### src/rtl/water_alarm_pkg.sv
// Shared state encoding and warning-code constants for the water-level alarm.
package water_alarm_pkg;

    typedef enum logic [1:0] {
        ST_IDLE     = 2'd0,
        ST_PENDING  = 2'd1,
        ST_ALARM    = 2'd2,
        ST_SILENCED = 2'd3
    } alarm_state_e;

    localparam logic [2:0] WL_LOW    = 3'b001;
    localparam logic [2:0] WL_NORMAL = 3'b010;
    localparam logic [2:0] WL_HIGH   = 3'b100;
    localparam logic [2:0] CODE_NONE = 3'b000;

endpackage

### src/rtl/water_alarm_ctrl_if.sv
// Sensor-side inputs and alarm-side outputs of water_alarm_ctrl.
interface water_alarm_ctrl_if;

    logic       en;
    logic [2:0] warn_led;
    logic       ack;
    logic       buzzer;
    logic       blink_led;
    logic [2:0] alarm_code;

    modport master (output en, warn_led, ack, input buzzer, blink_led, alarm_code);
    modport slave  (input en, warn_led, ack, output buzzer, blink_led, alarm_code);

endinterface

### src/rtl/alarm_blink_gen.sv
// Square-wave generator for the alarm LED; restarts high on every rising edge of run.
module alarm_blink_gen #(
    parameter int unsigned BLINK_HALF = 8
) (
    input  logic clk,
    input  logic rst_n,
    input  logic run,
    output logic blink
);

    localparam logic [7:0] HALF_LAST = 8'(BLINK_HALF - 1);

    logic [7:0] cnt_q, cnt_d;
    logic       blink_q, blink_d;
    logic       run_q, run_d;

    always_comb begin
        cnt_d   = cnt_q;
        blink_d = blink_q;
        run_d   = run;
        if (!run) begin
            cnt_d   = '0;
            blink_d = 1'b0;
        end else if (!run_q) begin
            cnt_d   = '0;
            blink_d = 1'b1;
        end else if (cnt_q == HALF_LAST) begin
            cnt_d   = '0;
            blink_d = ~blink_q;
        end else begin
            cnt_d   = cnt_q + 8'd1;
        end
    end

    always_ff @(posedge clk) begin
        if (!rst_n) begin
            cnt_q   <= '0;
            blink_q <= 1'b0;
            run_q   <= 1'b0;
        end else begin
            cnt_q   <= cnt_d;
            blink_q <= blink_d;
            run_q   <= run_d;
        end
    end

    assign blink = blink_q;

endmodule

### src/rtl/water_alarm_ctrl.sv
// Debounces abnormal water-level codes into a buzzer/LED alarm with operator silencing.
module water_alarm_ctrl
    import water_alarm_pkg::*;
#(
    parameter int unsigned HOLD_CYCLES = 4,
    parameter int unsigned BLINK_HALF  = 8
) (
    input  logic              clk,
    input  logic              rst_n,
    water_alarm_ctrl_if.slave bus
);

    localparam logic [1:0] S_IDLE     = ST_IDLE;
    localparam logic [1:0] S_PENDING  = ST_PENDING;
    localparam logic [1:0] S_ALARM    = ST_ALARM;
    localparam logic [1:0] S_SILENCED = ST_SILENCED;
    localparam logic [7:0] HOLD_LAST  = 8'(HOLD_CYCLES - 1);

    logic [1:0] state_q, state_d;
    logic [2:0] held_q, held_d;
    logic [7:0] hold_cnt_q, hold_cnt_d;
    logic       buzzer_q, buzzer_d;
    logic       silenced_q, silenced_d;
    logic [2:0] alarm_code_q, alarm_code_d;
    logic       abnormal, match, blink_run, blink;

    always_comb begin
        abnormal   = bus.en && (bus.warn_led != WL_NORMAL);
        match      = bus.en && (bus.warn_led == held_q);
        state_d    = state_q;
        held_d     = held_q;
        hold_cnt_d = hold_cnt_q;

        // Losing the held code (or enable) wins over everything, including ack.
        if (state_q != S_IDLE && !match) begin
            state_d    = S_IDLE;
            held_d     = CODE_NONE;
            hold_cnt_d = '0;
        end else begin
            case (state_q)
                S_IDLE: if (abnormal) begin
                    state_d    = S_PENDING;
                    held_d     = bus.warn_led;
                    hold_cnt_d = '0;
                end
                S_PENDING: begin
                    if (hold_cnt_q == HOLD_LAST) state_d = S_ALARM;
                    else                         hold_cnt_d = hold_cnt_q + 8'd1;
                end
                S_ALARM: if (bus.ack) state_d = S_SILENCED;
                default: ;
            endcase
        end

        buzzer_d     = (state_d == S_ALARM);
        silenced_d   = (state_d == S_SILENCED);
        alarm_code_d = (buzzer_d || silenced_d) ? held_d : CODE_NONE;
        blink_run    = buzzer_d;
    end

    always_ff @(posedge clk) begin
        if (!rst_n) begin
            state_q      <= S_IDLE;
            held_q       <= CODE_NONE;
            hold_cnt_q   <= '0;
            buzzer_q     <= 1'b0;
            silenced_q   <= 1'b0;
            alarm_code_q <= CODE_NONE;
        end else begin
            state_q      <= state_d;
            held_q       <= held_d;
            hold_cnt_q   <= hold_cnt_d;
            buzzer_q     <= buzzer_d;
            silenced_q   <= silenced_d;
            alarm_code_q <= alarm_code_d;
        end
    end

    alarm_blink_gen #(.BLINK_HALF(BLINK_HALF)) u_blink (
        .clk   (clk),
        .rst_n (rst_n),
        .run   (blink_run),
        .blink (blink)
    );

    assign bus.buzzer     = buzzer_q;
    assign bus.blink_led  = blink | silenced_q;
    assign bus.alarm_code = alarm_code_q;

endmodule
### src/flat_wrapper.sv
// flat-port wrapper written by rule: the top's interface ports become plain ports
module water_alarm_ctrl_flat import water_alarm_pkg::*;
#(
    parameter int unsigned HOLD_CYCLES = 4,
    parameter int unsigned BLINK_HALF  = 8
)
  (clk, rst_n, bus_en, bus_warn_led, bus_ack, bus_buzzer, bus_blink_led, bus_alarm_code);
  water_alarm_ctrl_if bus_i ();
  input  logic clk;
  input  logic rst_n;
  input wire logic [$bits(bus_i.en)-1:0] bus_en;
  input wire logic [$bits(bus_i.warn_led)-1:0] bus_warn_led;
  input wire logic [$bits(bus_i.ack)-1:0] bus_ack;
  output wire logic [$bits(bus_i.buzzer)-1:0] bus_buzzer;
  output wire logic [$bits(bus_i.blink_led)-1:0] bus_blink_led;
  output wire logic [$bits(bus_i.alarm_code)-1:0] bus_alarm_code;
  assign bus_i.en = bus_en;
  assign bus_i.warn_led = bus_warn_led;
  assign bus_i.ack = bus_ack;
  assign bus_buzzer = bus_i.buzzer;
  assign bus_blink_led = bus_i.blink_led;
  assign bus_alarm_code = bus_i.alarm_code;
  water_alarm_ctrl #(.HOLD_CYCLES(HOLD_CYCLES), .BLINK_HALF(BLINK_HALF)) u_core (.clk(clk), .rst_n(rst_n), .bus(bus_i));
endmodule
### config.mk
export PLATFORM = ihp-sg13g2
export DESIGN_NAME = water_alarm_ctrl_flat
export DESIGN_NICKNAME = d
export VERILOG_FILES = /design/src/rtl/water_alarm_pkg.sv /design/src/rtl/water_alarm_ctrl_if.sv /design/src/rtl/alarm_blink_gen.sv /design/src/rtl/water_alarm_ctrl.sv /design/src/flat_wrapper.sv
export SDC_FILE = /design/constraint.sdc
export NUM_CORES = 1
export LEC_CHECK = 0
export ABC_CLOCK_PERIOD_IN_PS = 1500
export BUFFER_PORTS_ARGS = -buffer_cell sg13g2_buf_2
export CAP_MARGIN = 15
export CELL_PAD_IN_SITES_DETAIL_PLACEMENT = 1
export CELL_PAD_IN_SITES_GLOBAL_PLACEMENT = 2
export CORE_ASPECT_RATIO = 1.75
export CORE_MARGIN = 18
export CORE_UTILIZATION = 30
export DETAILED_ROUTE_END_ITERATION = 7
export PLACE_DENSITY = 0.69
export SYNTH_ARGS = -nofsm -noshare
export SYNTH_HDL_FRONTEND = slang
export SYNTH_SLANG_ARGS = --single-unit
### constraint.sdc
create_clock -name clk -period 1.5 [get_ports clk]
set_input_delay 0.3 -clock clk [delete_from_list [all_inputs] [get_ports clk]]
set_output_delay 0.3 -clock clk [all_outputs]
set_load 0.05 [all_outputs]
==> impl_metrics.env, run 1 <==
export IMPL_power_frac_comb=0.059
export IMPL_peakVddDrop_mv=3.05
export IMPL_rr_startpoint="u_core.hold_cnt_q[5]"
export IMPL_switchingPower_mw=0.215
export IMPL_hold_start="u_core.bus.buzzer"
export IMPL_drtIter0Drc=27
export IMPL_clock_latency_ps=200
export IMPL_r2r_slack_ps=180
export IMPL_grt_max_degree=9
export IMPL_die_h_um=154
export IMPL_path_cells="nor4_2 > nand4_1 > o21ai_1 > nand4_1 > buf_2 > nor2_2"
export IMPL_routabilityCongestion=0.462
export IMPL_hold_buffers=0
export IMPL_end_kind="flop"
export IMPL_critPathBufInv=1
export IMPL_crit_path_top_delay_cell="dfrbpq_1"
export IMPL_clock_power_share=0.207
export IMPL_ys_top_cells_by_count="27 x dfrbpq_1, 17 x nor2_1, 11 x xor2_1"
export IMPL_cp_slowest_stage_delay_ps=220
export IMPL_start_util=0.313
export IMPL_intPower_mw=1.14
export IMPL_cts_setup_buffers=0
export IMPL_num_io_pins=12
export IMPL_drv_fanout=0
export IMPL_drt_wl_total_um=4000
export IMPL_htree_levels=2
export IMPL_p_sw_frac=0.158
export IMPL_rsz0062_at_grt="false"
export IMPL_holdWs_ps=304
export IMPL_status="complete, no violations"
export IMPL_cts_buffers=5
export IMPL_yosysMostFrequentCell="dfrbpq_1"
export IMPL_root_buffer="buf_4"
export IMPL_antennaDiodeCount=0
export IMPL_wl_per_cell_um=22.1
export IMPL_fmax_ghz=0.760
export IMPL_drtAntennaViolNets=0
export IMPL_die_x_um=103
export IMPL_hp_class="reg2reg"
export IMPL_start_kind="flop"
export IMPL_grt_first_pass_wirelength_um=6850
export IMPL_final_core_util=0.364
export IMPL_synth_seq_cells=27
export IMPL_clock_sinks=27
export IMPL_maxCapViolCount=0
export IMPL_arrival_ps=1390
export IMPL_drive_gt1_frac=0.149
export IMPL_synthTopCellsByArea="dfrbpq_1 55%, xor2_1 6.7%, nor2_1 5.2%"
export IMPL_path_max_fanout=8
export IMPL_syn_instance_count=135
export IMPL_synth_flop_cell="dfrbpq_1"
export IMPL_p_seq_frac=0.735
export IMPL_hpwl_um=3270
export IMPL_grt_pass1_vias=1064
export IMPL_timing_final_crit_share=0.877
export IMPL_syn_area_um2=2390
export IMPL_r2r_cells=6
export IMPL_p_leak_nw=294
export IMPL_synth_distinct_cells=23
export IMPL_worst_pin_slew_ps=247
export IMPL_worstHoldPathCells=1
export IMPL_setup_viol=0
export IMPL_reg2reg_to="u_core.u_blink.cnt_q[2]"
export IMPL_grt_overflow_total=0
export IMPL_finalMaxSlewViolations=0
export IMPL_post_drt_via_cell_ratio=5.36
export IMPL_nets=189
export IMPL_cp_required_ps=1580
export IMPL_critPathKind="reg2reg"
export IMPL_drc=0
export IMPL_yosys_area_top_type="dfrbpq_1"
export IMPL_dieArea_um2=15900
export IMPL_clock_skew_ps=5.95
export IMPL_crit_family="simple AND/OR/NAND/NOR gates"
export IMPL_core_area_um2=7620
export IMPL_via_count=971
export IMPL_syn2layout_area_growth_pct=16.0
export IMPL_clk_pin_slew_ps=50
export IMPL_track_usage=0.0400
export IMPL_numPortBuffers=11
export IMPL_cts_resized=0
export IMPL_critPathMostFrequentCell="nand4_1"
export IMPL_avgSynthCellArea_um2=17.7
export IMPL_critical_path_depth=6
export IMPL_finalCriticalPeriod_ps=1320
export IMPL_ys_warn_count=1
export IMPL_hold_viol_final=0
export IMPL_setup_tns_ps=0
export IMPL_rows=30
export IMPL_cts_tree="built"
export IMPL_antenna_found_initial=0
export IMPL_slew_headroom=0.901
export IMPL_tap_cells=0
export IMPL_hold_path_endpoint="u_core.u_blink.blink"
export IMPL_p_per_area_nw_per_um2=490
export IMPL_drtPass1Iterations=4
export IMPL_synth_top_area_frac=0.554
export IMPL_cts_buffer_depth=2
export IMPL_ys_seq_area_frac=0.554
routing by layer:
| metal | vias to the layer above | part of all wire | global-route usage | wire [um] |
|---|---|---|---|---|
| Metal4 | 0 | 0.0010 | 0 | 4 |
| Metal1 | 540 | - | - | - |
| Metal2 | 429 | 0.68 | 0.122 | 2720 |
| Metal5 | - | 0 | 0 | 0 |
| Metal3 | 2 | 0.32 | 0.0480 | 1270 |
through the flow:
| stage | cells | instance area, um2 | total power [mW] | setup WS (ps) |
|---|---|---|---|---|
| final | 181 | 2770 | 1.36 | 185 |
| after global routing | 181 | 2770 | 1.41 | 41.7 |
| after CTS | 181 | 2770 | 1.36 | 160 |
| after detailed placement | 175 | 2690 | 1.09 | 156 |
| after global placement | 175 | 2690 | 1.09 | 223 |
| after floorplan | 161 | 2580 | 1.06 | 377 |
kinds of logic after synthesis:
logic type | after synthesis | share of synthesized area
buffers and inverters | 9 | 0.0243
xor gates and xnor gates | 16 | 0.0973
DFF | 27 | 0.554
AOI/OAI and AO/OA | 14 | 0.0554
and+or+nand+nor | 68 | 0.266
other | 1 | 0.00304
power by group through the flow:
stage	Combinational, mW	Sequential [mW]	Clock (mW)
floorplan	0.0537	1.01	0
global placement	0.0758	1.01	0
detailed placement	0.0783	1.01	0
CTS	0.0787	0.997	0.289
global route	0.0905	0.997	0.319
finish	0.0796	0.998	0.280
registers in the layout (all words and copies together), names as in the netlist:
name and flops:
u_core.bus.alarm_code 3, u_core.hold_cnt_q 8, u_core.silenced_q 1, u_core.u_blink.cnt_q 8, u_core.state_q 2, u_core.u_blink.blink 1, u_core.bus.buzzer 1, u_core.held_q 3
layout make-up:
class	instances	area, um2
Fill cell	550	4850
Sequential cell	27	1320
Multi-Input combinational cell	98	1000
Tie cell	27	196
Timing Repair Buffer	15	131
Clock buffer	5	72.6
Inverter	8	43.5
Clock inverter	1	5.44
placed cells by master (no fill, tap or decap):
cell type	count
a22oi_1	3
nor3_1	4
nand4_1	6
or2_1	1
nor2b_1	8
tiehi	27
nand2b_1	4
nor4_2	2
nand2_1	7
nor2_1	17
dfrbpq_1	27
xnor2_1	5
buf_2	12
a21oi_1	8
nand3_1	5
buf_1	3
buf_4	5
xor2_1	11
nor2_2	8
and4_1	1
nand3b_1	1
o21ai_1	3
inv_1	9
and2_1	3
nor4_1	1
how the worst max path moves through the flow:
stage                         startpoint                      end  slack (ps)
global placement         bus_warn_led[1]  u_core.u_blink.cnt_q[2]         220
detailed placement       bus_warn_led[1]  u_core.u_blink.cnt_q[6]         160
floorplan           u_core.hold_cnt_q[5]  u_core.u_blink.cnt_q[7]         380
global route        u_core.hold_cnt_q[4]  u_core.u_blink.cnt_q[2]          40
finish              u_core.hold_cnt_q[5]  u_core.u_blink.cnt_q[2]         180
CTS                 u_core.hold_cnt_q[5]  u_core.u_blink.cnt_q[6]         160
(Power assumes the default switching activity.)
==> inputs of run 2 (changes only) <==
ABC_AREA = 1   (was default)
PLACE_DENSITY = 0.71   (was 0.69)
==> run 2 against run 1 <==
- register-to-register slack better by 150 ps
- highest routed layer unchanged
- global-route usage barely moved
- clock skew down 2.1 ps
- clock power hardly changed
- critical endpoint is now u_core.u_blink.cnt_q[1]
==> impl_metrics.env, run 2 <==
export IMPL_status="complete, no violations"
export IMPL_tap_cells=0
export IMPL_cts_setup_buffers=0
export IMPL_cts_buffers=5
export IMPL_ys_seq_area_frac=0.528
export IMPL_syn_instance_count=166
export IMPL_finalMaxSlewViolations=0
export IMPL_drtPass1Iterations=3
export IMPL_crit_family="simple AND/OR/NAND/NOR gates"
export IMPL_fmax_ghz=0.855
export IMPL_drc=0
export IMPL_synth_flop_cell="dfrbpq_1"
export IMPL_grt_pass1_vias=1117
export IMPL_avgSynthCellArea_um2=15.1
export IMPL_cts_tree="built"
export IMPL_crit_path_top_delay_cell="dfrbpq_1"
export IMPL_drtIter0Drc=47
export IMPL_reg_top3="u_core.hold_cnt_q (8), u_core.u_blink.cnt_q (8)"
export IMPL_timing_final_crit_share=0.780
export IMPL_maxCapViolCount=0
export IMPL_rows=31
export IMPL_worst_pin_slew_ps=248
export IMPL_die_h_um=157
export IMPL_path_cells="nor2_2 > and2_1 > o21ai_1 > nand2_2 > nor2b_2 > nand3_1 > buf_2 > nor2b_2"
export IMPL_track_usage=0.0401
export IMPL_dieArea_um2=16500
export IMPL_start_util=0.311
export IMPL_setup_tns_ps=0
export IMPL_p_sw_frac=0.154
export IMPL_r2r_cells=8
export IMPL_switchingPower_mw=0.207
export IMPL_via_count=1052
export IMPL_path_max_fanout=8
export IMPL_antennaDiodeCount=0
export IMPL_p_leak_nw=307
export IMPL_clock_power_share=0.206
export IMPL_critical_path_depth=8
export IMPL_finalInstanceArea_um2=2870
export IMPL_syn_area_um2=2500
export IMPL_core_area_um2=8040
export IMPL_cp_required_ps=1570
export IMPL_rsz0062_at_grt="false"
export IMPL_synthTopCellsByArea="dfrbpq_1 53%, nand2_1 8.7%, a21oi_1 5.8%"
export IMPL_end_kind="flop"
export IMPL_ys_warn_count=1
export IMPL_clock_latency_ps=190
export IMPL_post_drt_via_cell_ratio=5.01
export IMPL_most_common_layout_cells="30 x nand2_1, 27 x dfrbpq_1, 27 x tiehi"
export IMPL_finalCriticalPeriod_ps=1170
export IMPL_routabilityCongestion=0.451
export IMPL_placed_area_um2=2800
export IMPL_drt_wl_total_um=4310
export IMPL_worstHoldPathCells=2
export IMPL_die_x_um=105
export IMPL_clock_skew_ps=3.85
export IMPL_peakVddDrop_mv=2.77
export IMPL_ys_top_cells_by_count="30 x nand2_1, 27 x dfrbpq_1, 23 x inv_1"
export IMPL_yosys_area_top_type="dfrbpq_1"
export IMPL_critPathMostFrequentCell="nor2b_2"
export IMPL_power_frac_comb=0.055
export IMPL_synth_distinct_cells=23
export IMPL_finalWorstSetupSlack_ps=330
export IMPL_synth_seq_cells=27
export IMPL_grt_max_degree=9
export IMPL_arrival_ps=1240
export IMPL_dp_slack_ps=138
export IMPL_hp_class="reg2reg"
export IMPL_yosysMostFrequentCell="nand2_1"
export IMPL_layout_commonest_cell="nand2_1"
export IMPL_critPathKind="reg2reg"
export IMPL_grt_overflow_total=0
export IMPL_hold_buffers=0
export IMPL_htree_levels=2
export IMPL_clk_pin_slew_ps=50
export IMPL_num_io_pins=12
export IMPL_start_kind="flop"
export IMPL_wl_per_cell_um=20.5
export IMPL_antenna_found_initial=0
export IMPL_grt_first_pass_wirelength_um=7030
export IMPL_root_buffer="buf_4"
export IMPL_drv_fanout=0
export IMPL_synth_top_area_frac=0.528
export IMPL_nets=218
export IMPL_slew_headroom=0.901
export IMPL_intPower_mw=1.13
export IMPL_syn2layout_area_growth_pct=14.8
export IMPL_hold_viol_final=0
export IMPL_p_per_area_nw_per_um2=466
export IMPL_cts_resized=0
export IMPL_hpwl_um=3530
export IMPL_numPortBuffers=11
export IMPL_p_seq_frac=0.739
export IMPL_critPathBufInv=1
export IMPL_cts_buffer_depth=2
export IMPL_drtAntennaViolNets=0
export IMPL_drive_gt1_frac=0.157
export IMPL_cp_slowest_stage_delay_ps=240
export IMPL_clock_sinks=27
export IMPL_setup_viol=0
run 2: cell count changes after synthesis, sizes merged, moves of 7 or more:
cell,change
nand2,+25
xor2,-7
a21oi,+8
inv,+15
run 2: cell type report:
type | instances | area, um2
clock buffers | 5 | 72.6
inverters | 23 | 125
multi-input cells | 113 | 1030
tie cells | 27 | 196
clock inverters | 1 | 5.44
fillers | 613 | 5170
flip-flops and latches | 27 | 1320
repair buffers | 14 | 125
run 2: cell families (layout without fill, tap and decap cells):
kind of cell / Yosys count / count (layout) / share of synthesized area
simple gates: 85 / 85 / 0.294
buf+inv: 25 / 43 / 0.0587
flops: 27 / 27 / 0.528
xor+xnor: 6 / 6 / 0.0348
other cells: 1 / 27 / 0.00290
compound gates: 22 / 22 / 0.0811
run 2: layer usage:
metal | GRT usage | routed length [um]
Metal2 | 0.124 | 2920
Metal5 | 0 | 0
Metal3 | 0.0464 | 1380
Metal4 | 0 | 7
run 2: worst reg2reg max path, stage by stage, from the launching register on:
cell and delay [ps]:
dfrbpq_1 240, nor2_2 70, and2_1 110, o21ai_1 120
nand2_2 120, nor2b_2 90, nand3_1 80, buf_2 150
nor2b_2 70
run 2: per-stage QoR:
step / hold slack [ps] / instances / utilization / total power [mW]
after floorplan: 285 / 192 / - / 1.05
after global placement: 300 / 204 / 0.348 / 1.07
after detailed placement: 309 / 204 / 0.348 / 1.08
after CTS: 323 / 210 / 0.357 / 1.35
after global routing: 350 / 210 / 0.357 / 1.39
final: 319 / 210 / 0.357 / 1.34
run 2: final timing paths:
kind / from / slack, ps / end
max: u_core.state_q[1] / 330 / u_core.u_blink.cnt_q[1]
min reg2reg: u_core.hold_cnt_q[3] / 320 / u_core.hold_cnt_q[3]
min: u_core.hold_cnt_q[3] / 320 / u_core.hold_cnt_q[3]
max reg2reg: u_core.state_q[1] / 330 / u_core.u_blink.cnt_q[1]
run 2: power by group through the flow:
stage               clock (mW)  combinational, mW  sequential [mW]
floorplan                    0             0.0497             1.00
global placement             0             0.0708             1.00
detailed placement           0             0.0732             1.00
CTS                      0.289             0.0739            0.989
global route             0.313             0.0849            0.988
finish                   0.277             0.0737            0.990
==> inputs of run 3 (changes only) <==
ABC_CLOCK_PERIOD_IN_PS = 950   (was 1500)
PLACE_DENSITY = 0.73   (was 0.71)
clock period = 0.95 ns   (was 1.5 ns; I/O delays follow)
==> run 3 against run 2 <==
- the run now ends with setup timing unresolved
- combinational power rose to 2.5 times the previous value
- setup slack worse by 420 ps
- final cell count up 22%
- fmax up 13%
- critical endpoint is now u_core.u_blink.blink
- largest cell class unchanged
- largest power group unchanged
==> impl_metrics.env, run 3 (synthesized netlist as in run 2, its figures left out) <==
export IMPL_grt_max_degree=9
export IMPL_cts_buffers=5
export IMPL_peakVddDrop_mv=4.34
export IMPL_die_h_um=157
export IMPL_wl_per_cell_um=19.9
export IMPL_timing_final_crit_share=1.09
export IMPL_die_x_um=105
export IMPL_violations="setup timing"
export IMPL_hold_start="rst_n"
export IMPL_cp_required_ps=1030
export IMPL_drtPass1Iterations=4
export IMPL_rr_startpoint="u_core.held_q[0]"
export IMPL_p_sw_frac=0.165
export IMPL_routabilityCongestion=0.445
export IMPL_finalMaxSlewViolations=0
export IMPL_clock_latency_ps=190
export IMPL_drtAntennaViolNets=0
export IMPL_drc=0
export IMPL_clock_skew_ps=3.23
export IMPL_start_util=0.311
export IMPL_p_seq_frac=0.712
export IMPL_antennaDiodeCount=0
export IMPL_clock_sinks=27
export IMPL_worst_pin_slew_ps=163
export IMPL_post_drt_via_cell_ratio=4.82
export IMPL_grt_pass1_vias=1315
export IMPL_root_buffer="buf_4"
export IMPL_cts_buffer_depth=2
export IMPL_via_count=1239
export IMPL_numPortBuffers=11
export IMPL_clock_power_share=0.204
export IMPL_reg_top3="u_core.hold_cnt_q (8), u_core.u_blink.cnt_q (8)"
export IMPL_p_per_area_nw_per_um2=638
export IMPL_track_usage=0.0463
export IMPL_power_frac_comb=0.084
export IMPL_drv_fanout=0
export IMPL_dp_cells=234
export IMPL_core_area_um2=8040
export IMPL_start_kind="flop"
export IMPL_instances_no_fill=257
export IMPL_layout_commonest_cell="buf_1"
export IMPL_num_io_pins=12
export IMPL_maxCapViolCount=0
export IMPL_switchingPower_mw=0.363
export IMPL_drt_wl_total_um=5120
export IMPL_hold_buffers=0
export IMPL_setup_viol=15
export IMPL_fmax_ghz=0.963
export IMPL_hpwl_um=3940
export IMPL_grt_first_pass_wirelength_um=8340
export IMPL_grt_overflow_total=0
export IMPL_final_core_util=0.428
export IMPL_arrival_ps=1120
export IMPL_dieArea_um2=16500
export IMPL_intPower_mw=1.83
export IMPL_p_leak_nw=275
export IMPL_finalWorstSetupSlack_ps=-89.0
export IMPL_status="complete, but fails checks"
export IMPL_path_max_fanout=3
export IMPL_rsz0062_at_grt="true"
export IMPL_most_common_layout_cells="36 x buf_1, 27 x tiehi, 20 x buf_2, 20 x dfrbpq_1, 19 x nand2_1"
export IMPL_finalCriticalPeriod_ps=1040
export IMPL_rows=31
export IMPL_end_kind="flop"
export IMPL_critPathKind="reg2reg"
export IMPL_syn2layout_area_growth_pct=37.6
export IMPL_hp_class="in2reg"
export IMPL_nets=265
export IMPL_antenna_found_initial=0
export IMPL_tap_cells=0
export IMPL_cts_tree="built"
export IMPL_drive_gt1_frac=0.327
export IMPL_startpoint="u_core.held_q[0]"
export IMPL_hold_viol_final=0
export IMPL_slew_headroom=0.935
export IMPL_htree_levels=2
export IMPL_drtIter0Drc=27
export IMPL_clk_pin_slew_ps=50
-- run 3: path summary, 6_finish.rpt --
check	endpoint	slack (ps)	cells after the start
setup / recovery	u_core.u_blink.blink	-90	8
hold / removal	u_core.hold_cnt_q[2]	250	4
setup reg to reg	u_core.u_blink.blink	-90	8
hold reg to reg	u_core.u_blink.cnt_q[2]	370	3
-- run 3: per-stage QoR --
stage / setup WS [ps] / setup TNS [ps] / hold WS [ps] / area (um2) / power (mW)
after floorplan: 1.97 / 0 / 285 / 2690 / 1.66
after global placement: -89.4 / -1810 / 341 / 3040 / 1.72
after detailed placement: -155 / -3220 / 356 / 3040 / 1.73
after CTS: -61.7 / -451 / 250 / 3290 / 2.20
after global routing: -165 / -2520 / 243 / 3450 / 2.28
final: -89.0 / -851 / 252 / 3450 / 2.20
-- run 3: what timing repair did --
item                                    CTS  global route
gates resized for setup                  33            22
pin swaps                                12            11
gates cloned                              0             0
setup buffers                            10            10
endpoints found under the setup margin   26            26
-- run 3: metal layers --
layer   vias up  track usage  routed length (um)  part of all wire
Metal4        0            0                  24            0.0047
Metal3        8       0.0529                1600              0.31
Metal2      532        0.144                3500              0.68
Metal1      699            -                   -                 -
Metal5        -            0                   0                 0
-- run 3: power groups by stage --
stage	combinational (mW)	sequential, mW	clock [mW]
floorplan	0.0784	1.58	0
global placement	0.139	1.58	0
detailed placement	0.147	1.58	0
CTS	0.167	1.56	0.470
global route	0.205	1.56	0.512
finish	0.185	1.56	0.448
-- run 3: final cells by class --
type / instances / area [um2]
Clock inverter: 1 / 5.44
Fill cell: 602 / 4600
Inverter: 23 / 151
Timing Repair Buffer: 61 / 561
Sequential cell: 27 / 1340
Tie cell: 27 / 196
Clock buffer: 5 / 72.6
Multi-Input combinational cell: 113 / 1120
-- run 3: critical path, stage by stage (launching register included) --
cell      delay (ps)
dfrbpq_2         200
xor2_1           110
nor2_2            80
nand3_1          140
nor2b_2           90
buf_1            100
buf_8             80
nand2_2           70
a21oi_2           60
